[src/rtl/or_event_counter.sv]
// Synchronises two raw request lines, debounces their OR, and counts qualified rising edges with a sticky irq.
// Optional build macro OR_EVT_SAT_EN: the counter saturates at all-ones instead of wrapping.
module or_event_counter #(
    parameter int unsigned DEBOUNCE = 4,
    parameter int unsigned CNT_W    = 8
) (
    input  logic             clk,
    input  logic             rst_n,
    input  logic             a,
    input  logic             b,
    input  logic             irq_ack,
    input  logic             cnt_clr,
    output logic             level,
    output logic             evt_pulse,
    output logic [CNT_W-1:0] count,
    output logic             irq,
    output logic             ovf
);

    localparam int unsigned TW = $clog2(DEBOUNCE + 1);
    localparam logic [TW-1:0] TMAX = TW'(DEBOUNCE - 1);

    typedef enum logic [1:0] {
        IDLE    = 2'd0,
        QUAL_HI = 2'd1,
        HIGH    = 2'd2,
        QUAL_LO = 2'd3
    } state_t;

    logic          a_s1, a_s2, b_s1, b_s2;
    logic          c_sync;
    state_t        state, state_nxt;
    logic [TW-1:0] timer, timer_nxt;
    logic          evt_c;

    // Two-flop synchronisers per raw line.
    always_ff @(posedge clk or negedge rst_n) begin
        if (!rst_n) begin
            a_s1 <= 1'b0;
            a_s2 <= 1'b0;
            b_s1 <= 1'b0;
            b_s2 <= 1'b0;
        end else begin
            a_s1 <= a;
            a_s2 <= a_s1;
            b_s1 <= b;
            b_s2 <= b_s1;
        end
    end

    assign c_sync = a_s2 | b_s2;

    always_ff @(posedge clk or negedge rst_n) begin
        if (!rst_n) begin
            state     <= IDLE;
            timer     <= '0;
            level     <= 1'b0;
            evt_pulse <= 1'b0;
        end else begin
            state     <= state_nxt;
            timer     <= timer_nxt;
            level     <= (state_nxt == HIGH) || (state_nxt == QUAL_LO);
            evt_pulse <= evt_c;
        end
    end

    // Debounce next-state; an event is the accepted QUAL_HI -> HIGH step.
    always_comb begin
        state_nxt = state;
        timer_nxt = timer;
        evt_c     = 1'b0;
        unique case (state)
            IDLE: begin
                if (c_sync) begin
                    state_nxt = QUAL_HI;
                    timer_nxt = '0;
                end
            end
            QUAL_HI: begin
                if (!c_sync) begin
                    state_nxt = IDLE;
                end else if (timer == TMAX) begin
                    state_nxt = HIGH;
                    evt_c     = 1'b1;
                end else begin
                    timer_nxt = timer + TW'(1);
                end
            end
            HIGH: begin
                if (!c_sync) begin
                    state_nxt = QUAL_LO;
                    timer_nxt = '0;
                end
            end
            QUAL_LO: begin
                if (c_sync) begin
                    state_nxt = HIGH;
                end else if (timer == TMAX) begin
                    state_nxt = IDLE;
                end else begin
                    timer_nxt = timer + TW'(1);
                end
            end
            default: state_nxt = IDLE;
        endcase
    end

    // Event counter; a clear coinciding with an event leaves the count at one.
    always_ff @(posedge clk or negedge rst_n) begin
        if (!rst_n) begin
            count <= '0;
            ovf   <= 1'b0;
        end else if (cnt_clr) begin
            count <= evt_c ? CNT_W'(1) : '0;
            ovf   <= 1'b0;
        end else if (evt_c) begin
`ifdef OR_EVT_SAT_EN
            if (&count) begin
                ovf <= 1'b1;
            end else begin
                count <= count + CNT_W'(1);
            end
`else
            if (&count) begin
                ovf <= 1'b1;
            end
            count <= count + CNT_W'(1);
`endif
        end
    end

    // Sticky irq: a new event beats a simultaneous acknowledge.
    always_ff @(posedge clk or negedge rst_n) begin
        if (!rst_n) begin
            irq <= 1'b0;
        end else if (evt_c) begin
            irq <= 1'b1;
        end else if (irq_ack) begin
            irq <= 1'b0;
        end
    end

endmodule
[config.mk]
export PLATFORM = asap7
export DESIGN_NAME = or_event_counter
export DESIGN_NICKNAME = d
export VERILOG_FILES = /design/src/rtl/or_event_counter.sv
export SDC_FILE = /design/constraint.sdc
export NUM_CORES = 1
export LEC_CHECK = 0
export BUFFER_PORTS_ARGS = -buffer_cell BUFx3_ASAP7_75t_R
export CAP_MARGIN = 20
export CORE_MARGIN = 3
export CORE_UTILIZATION = 45
export CORNER = TC
export DETAILED_ROUTE_END_ITERATION = 16
export PLACE_DENSITY = 0.76
export SYNTH_ARGS = -nofsm -noshare
export SYNTH_HDL_FRONTEND = slang
export SYNTH_SLANG_ARGS = --single-unit
[constraint.sdc]
# times in ps, capacitances in fF
create_clock -name clk -period 600 [get_ports clk]
set_clock_uncertainty 10 [all_clocks]
set_input_delay 60 -clock clk [delete_from_list [all_inputs] [get_ports clk]]
set_output_delay 60 -clock clk [all_outputs]
set_load 5 [all_outputs]
==> flow_metrics.env, run 1 <==
export IMPL_startpoint_type="flip-flop"
export IMPL_syn_avg_cell_area_um2=0.156
export IMPL_drive_above_1_share_pct=31.5
export IMPL_pwr_density_cell_mw_per_mm2=4480
export IMPL_crit_buf_inv=1
export IMPL_hold_viol=0
export IMPL_vias=962
export IMPL_critPathKind="reg -> reg"
export IMPL_io_buffers=17
export IMPL_place_gp_congestion=0.478
export IMPL_placed_area_um2=17.1
export IMPL_rsz0062_at_grt="false"
export IMPL_cts_num_sinks=20
export IMPL_clock_path_buffers=2
export IMPL_cts_resized=0
export IMPL_htreeDepth=1
export IMPL_core_um2=28.3
export IMPL_path_cells="OR2x2 -> OR5x1 -> INVx8 -> AND5x2 -> OA211x2"
export IMPL_hp_class="in -> reg"
export IMPL_synth_cell_types=26
export IMPL_die_w_um=11.6
export IMPL_fin_crit_sh_pct=55.3
export IMPL_setup_viol=0
export IMPL_antenna_left=0
export IMPL_critPathTopFamily="simple AND/OR/NAND/NOR gates"
export IMPL_wl_m2_um=77
export IMPL_ys_warn_count=1
export IMPL_cts_buffers=3
export IMPL_pin_count=18
export IMPL_post_cts_setup_buffers=0
export IMPL_wire_per_inst_um=1.56
export IMPL_syn_cell_area_um2=13.9
export IMPL_worstPathRequired_ps=625
export IMPL_yosysSeqAreaShare_pct=54.6
export IMPL_area_growth_pct=26.8
export IMPL_grt_pass1_wl_um=414
export IMPL_wl_m3_um=131
export IMPL_dp_hpwl_um=217
export IMPL_p_leak_nw=12.3
export IMPL_relSlewSlack_pct=63.9
export IMPL_final_area_um2=17.6
export IMPL_final_max_slew_viol_count=0
export IMPL_synth_area_leaders="DFFASRHQNx1 (55%), INVx1 (5.4%), NOR2x1 (3.8%)"
export IMPL_first_global_vias=910
export IMPL_first_pass_iters=2
export IMPL_max_stage_delay_ps=91
export IMPL_synth_top_cell_area_share_pct=54.6
export IMPL_multi_input_area_um2=5.04
export IMPL_grt_max_degree=21
export IMPL_fp_dieH_um=11.6
export IMPL_start_util_pct=49.2
export IMPL_clk_pin_slew_worst_paths_ps=35
export IMPL_drt_drc_violations_left=0
export IMPL_m4WireLength_um=39
export IMPL_finalNetCount=137
export IMPL_crit_fanout=9
export IMPL_synth_top_area_cell="DFFASRHQNx1"
export IMPL_cp_arrival_ps=356
export IMPL_clk_latency_ps=47
export IMPL_num_rows=19
export IMPL_outcome="finished, final reports clean"
export IMPL_drv_cap=0
export IMPL_timing_fmax_ghz=3.01
export IMPL_max_vdd_ir_drop_mv=2.95
export IMPL_viasPerCell=5.73
export IMPL_root_buffer="BUFx2"
export IMPL_utilization_pct=62.3
export IMPL_drt_iter0_drc=25
export IMPL_die_area_um2=134
export IMPL_worst_slew_pin_slew_ps=115
export IMPL_synth_ff_type="DFFASRHQNx1"
export IMPL_ff_latch_area_um2=7.58
export IMPL_cts_tree="done"
export IMPL_diodes=0
export IMPL_n_fill_cell=167
export IMPL_finalPower_mw=0.0788
export IMPL_overflow=0
export IMPL_crit_path_end_kind="flip-flop"
export IMPL_gr_usage_all_layers_pct=2.39
export IMPL_synthArstFlopShare_pct=100
export IMPL_timing_final_crit_period_ps=332
export IMPL_synthCells=89
export IMPL_tns_ps=0
export IMPL_routed_wl_um=262
export IMPL_cp_slowest_cell="OR5x1"
export IMPL_synth_seq_cells=20
==> power by group <==
part | switching [mW] | internal, mW
clock | 0.0124 | 0.00589
sequential | 0.00445 | 0.0323
combinational | 0.0130 | 0.0107
==> kinds of logic after synthesis <==
family	after synthesis	synth area share [%]
and+or+nand+nor	29	21.3
buffers and inverters	22	8.81
DFF	20	54.6
AOI/OAI and AO/OA	15	12.7
xor gates and xnor gates	2	2.31
other	1	0.315
==> area by class of cell <==
| type | count | share of cell area [%] |
|---|---|---|
| Clock buffer | 3 | 1.24 |
| Clock inverter | 1 | 0.414 |
| Inverter | 20 | 5.71 |
| Multi-Input combinational cell | 46 | 28.6 |
| Sequential cell | 20 | 43.0 |
| Tap cell | 38 | 6.29 |
| Tie cell | 20 | 4.97 |
| Timing Repair Buffer | 20 | 9.69 |
==> flip-flops by register name, summed over array words and instances, names as in the netlist <==
name       cells
a_s1           1
a_s2           1
b_s1           1
b_s2           1
count          8
evt_pulse      1
irq            1
level          1
ovf            1
state          1
timer          3
==> layer usage <==
metal  vias to the layer above  part of all wire, %  track usage (%)
M1                         358                    -                -
M2                         509                   29             4.04
M3                          80                   50             4.82
M4                          15                   15             1.88
M5                           0                  5.0            0.978
M6                           0                    0                0
M7                           -                    0                0
==> cell usage in the layout (no fill, tap or decap) <==
cell type,synthesis,layout
AND5x2,1,1
AOI211x1,1,1
AO21x1,3,3
OR4x1,2,2
INVx8,1,1
AND4x1,1,1
INVx3,0,1
OA21x2,5,5
AND2x2,2,2
OA211x2,1,1
DFFASRHQNx1,20,20
INVx2,2,2
BUFx3,0,17
TIEHIx1,1,20
XNOR2x2,2,2
OAI21x1,4,4
OR2x2,1,1
OR4x2,1,1
INVx1,17,17
NOR2x1,6,6
OR5x1,2,2
AO31x2,1,1
NAND2x1,1,1
AND3x1,4,4
OR3x1,5,5
AND5x1,3,3
BUFx2,1,6
==> per-stage QoR <==
stage	hold slack, ps	cells	setup slack, ps
after global placement	36.9	161	279
after global routing	1.58	168	263
after detailed placement	38.9	161	273
final	4.48	168	268
after CTS	4.57	168	270
after floorplan	28.8	108	309
==> cell usage after synthesis, drive strengths merged (2+ instances only) <==
cell       number
BUF             2
AO21            3
INV            20
DFFASRHQN      20
OAI21           4
OR4             3
XNOR2           2
OR5             2
AND5            4
AND2            2
OR3             5
NOR2            6
OA21            5
AND3            4
==> worst paths after layout <==
check                                           from                    to  slack [ps]  depth (start not counted)
max in group asynchronous                      rst_n       ovf$_DFFE_PN0P_         545                          2
worst min-delay path                         irq_ack       irq$_DFFE_PN0P_           4                          2
min in group asynchronous                      rst_n  count[3]$_DFFE_PN0P_          13                          2
worst max register to register  timer[0]$_DFFE_PN0P_  count[6]$_DFFE_PN0P_         268                          5
worst max-delay path            timer[0]$_DFFE_PN0P_  count[6]$_DFFE_PN0P_         268                          5
worst min register to register        b_s1$_DFF_PN0_        b_s2$_DFF_PN0_          34                          1
==> what timing repair did <==
action,4_1_cts,5_1_grt
endpoints found under the hold margin,22,0
hold buffers,3,0
setup endpoints to repair,0,0
Note: power is estimated with default switching activity, not from simulation.
==> run 2: changes to the inputs <==
==> constraint.sdc (replaced) <==
# times in ps, capacitances in fF
create_clock -name clk -period 330 [get_ports clk]
set_clock_uncertainty 10 [all_clocks]
set_input_delay 33 -clock clk [delete_from_list [all_inputs] [get_ports clk]]
set_output_delay 33 -clock clk [all_outputs]
set_load 5 [all_outputs]
==> run 2 against run 1 <==
  * Critical path depth did not move
  * Sequential share of layout area shrank 1.8 points
  * Worst setup slack worse by 240 ps
  * Cell count grew 5.4%
  * Non-clock buffer count grew 9
  * Sequential power increased by 76%
  * Flip-flop and latch count is the same
  * Final area rose by 4.5%
  * Register-to-register slack worse by 240 ps
  * Via count rose by 0.21%
  * Combinational power increased by 110%
  * Maximum frequency rose by 10%
  * Critical endpoint is now count[3]$_DFFE_PN0P_
==> flow_metrics.env, run 2 (synthesis gave the netlist of run 1 again) <==
export IMPL_area_growth_pct=32.4
export IMPL_worst_slew_pin_slew_ps=84.7
export IMPL_die_area_um2=134
export IMPL_wire_per_inst_um=1.49
export IMPL_netSwitchingFraction_pct=34.9
export IMPL_cts_resized=0
export IMPL_viasPerCell=5.45
export IMPL_clk_latency_ps=46
export IMPL_crit_path_end_kind="flip-flop"
export IMPL_top_register="count"
export IMPL_place_gp_congestion=0.475
export IMPL_hold_viol=0
export IMPL_fp_dieH_um=11.6
export IMPL_outcome="finished, final reports clean"
export IMPL_mostFrequentLayoutCells="DFFASRHQNx1 (20), TIEHIx1 (20), BUFx3 (19), INVx1 (17), BUFx2 (13)"
export IMPL_timing_fmax_ghz=3.32
export IMPL_tns_ps=0
export IMPL_first_pass_iters=2
export IMPL_utilization_pct=65.1
export IMPL_start_util_pct=49.2
export IMPL_n_fill_cell=155
export IMPL_drt_drc_violations_left=0
export IMPL_largest_reg_flops=8
export IMPL_setup_viol=0
export IMPL_gr_usage_all_layers_pct=2.59
export IMPL_critPathTopFamily="simple AND/OR/NAND/NOR gates"
export IMPL_final_area_um2=18.4
export IMPL_crit_buf_inv=1
export IMPL_die_w_um=11.6
export IMPL_pwr_density_cell_mw_per_mm2=8410
export IMPL_relSlewSlack_pct=73.5
export IMPL_core_um2=28.3
export IMPL_final_max_slew_viol_count=0
export IMPL_cp_arrival_ps=336
export IMPL_num_rows=19
export IMPL_grt_max_degree=21
export IMPL_drv_cap=0
export IMPL_clock_path_buffers=2
export IMPL_power_frac_clock_pct=26.6
export IMPL_pwr_share_seq_pct=41.9
export IMPL_max_vdd_ir_drop_mv=5.34
export IMPL_multi_input_area_um2=5.04
export IMPL_whs_ps=3.75
export IMPL_cts_buffers=3
export IMPL_p_comb_share_pct=31.5
export IMPL_htreeDepth=1
export IMPL_cts_tree="done"
export IMPL_post_cts_setup_buffers=0
export IMPL_placed_area_um2=17.3
export IMPL_hp_class="in -> reg"
export IMPL_first_global_vias=943
export IMPL_dp_cells=163
export IMPL_diodes=0
export IMPL_max_stage_delay_ps=76
export IMPL_drt_iter0_drc=21
export IMPL_vias=964
export IMPL_holdBufCountCts=10
export IMPL_p_sw_mw=0.0541
export IMPL_drive_above_1_share_pct=36.0
export IMPL_critPathKind="reg -> reg"
export IMPL_startpoint_type="flip-flop"
export IMPL_root_buffer="BUFx2"
export IMPL_fin_crit_sh_pct=91.2
export IMPL_rsz0062_at_grt="false"
export IMPL_routed_wl_um=263
export IMPL_cp_slowest_cell="DFFASRHQNx1"
export IMPL_dp_hpwl_um=208
export IMPL_p_int_mw=0.101
export IMPL_crit_fanout=6
export IMPL_finalNetCount=146
export IMPL_io_buffers=17
export IMPL_antenna_left=0
export IMPL_grt_pass1_wl_um=459
export IMPL_clk_pin_slew_worst_paths_ps=33
export IMPL_path_cells="OR2x2 -> OR5x1 -> BUFx3 -> OR4x2 -> AO21x1"
export IMPL_cts_num_sinks=20
export IMPL_overflow=0
export IMPL_p_leak_nw=13.3
export IMPL_timing_final_crit_period_ps=301
export IMPL_final_cells=177
export IMPL_ff_latch_area_um2=7.58
export IMPL_largestRegisters="count x8, timer x3"
export IMPL_worstPathRequired_ps=365
export IMPL_pin_count=18
run 2: changes by cell type in the layout (fill, tap and decap cells not counted):
| cell | before | now |
|---|---|---|
| BUFx2 | 6 | 13 |
| BUFx3 | 17 | 19 |
| INVx3 | 1 | 0 |
| BUFx8 | 0 | 1 |
run 2: final timing paths:
| check | start | endpoint | slack [ps] | cells after the start |
|---|---|---|---|---|
| max | timer[1]$_DFFE_PN0P_ | count[3]$_DFFE_PN0P_ | 29 | 5 |
| min | b | b_s1$_DFF_PN0_ | 4 | 3 |
| max reg2reg | timer[1]$_DFFE_PN0P_ | count[3]$_DFFE_PN0P_ | 29 | 5 |
| min reg2reg | b_s1$_DFF_PN0_ | b_s2$_DFF_PN0_ | 36 | 1 |
| max in group asynchronous | rst_n | state[0]$_DFF_PN0_ | 273 | 3 |
| min in group asynchronous | rst_n | count[0]$_DFFE_PN0P_ | 11 | 3 |
run 2: tightest hold or removal path, stage by stage:
cell and delay [ps]:
BUFx2 15, BUFx3 16, BUFx2 17
run 2: routing by layer:
metal | up-vias | track usage (%) | wire, µm
M1 | 376 | - | -
M2 | 519 | 4.84 | 84
M3 | 52 | 5.26 | 135
M4 | 17 | 1.94 | 35
M5 | 0 | 0.623 | 7
M6 | 0 | 0 | 0
M7 | - | 0 | 0
run 2: power groups by stage:
stage	Clock, mW	Combinational [mW]	Sequential [mW]
final	0.0412	0.0488	0.0648
after global routing	0.0441	0.0518	0.0653
after detailed placement	0	0.0469	0.0667
after global placement	0	0.0463	0.0665
after floorplan	0	0.0344	0.0673
after CTS	0.0419	0.0492	0.0649
run 2: final cells by class:
class                      count  share of cell area [%]
sequential                    20                    41.2
multi-input combinational     46                    27.4
timing repair buffer          29                    13.0
tap                           38                    6.02
inverter                      20                    5.47
tie                           20                    4.75
clock buffer                   4                    2.14
run 2: stage by stage:
stage,worst slack [ps],power (mW)
floorplan,38.7,0.102
global placement,36.0,0.113
detailed placement,32.6,0.114
CTS,28.4,0.156
global route,20.9,0.161
finish,29.1,0.155
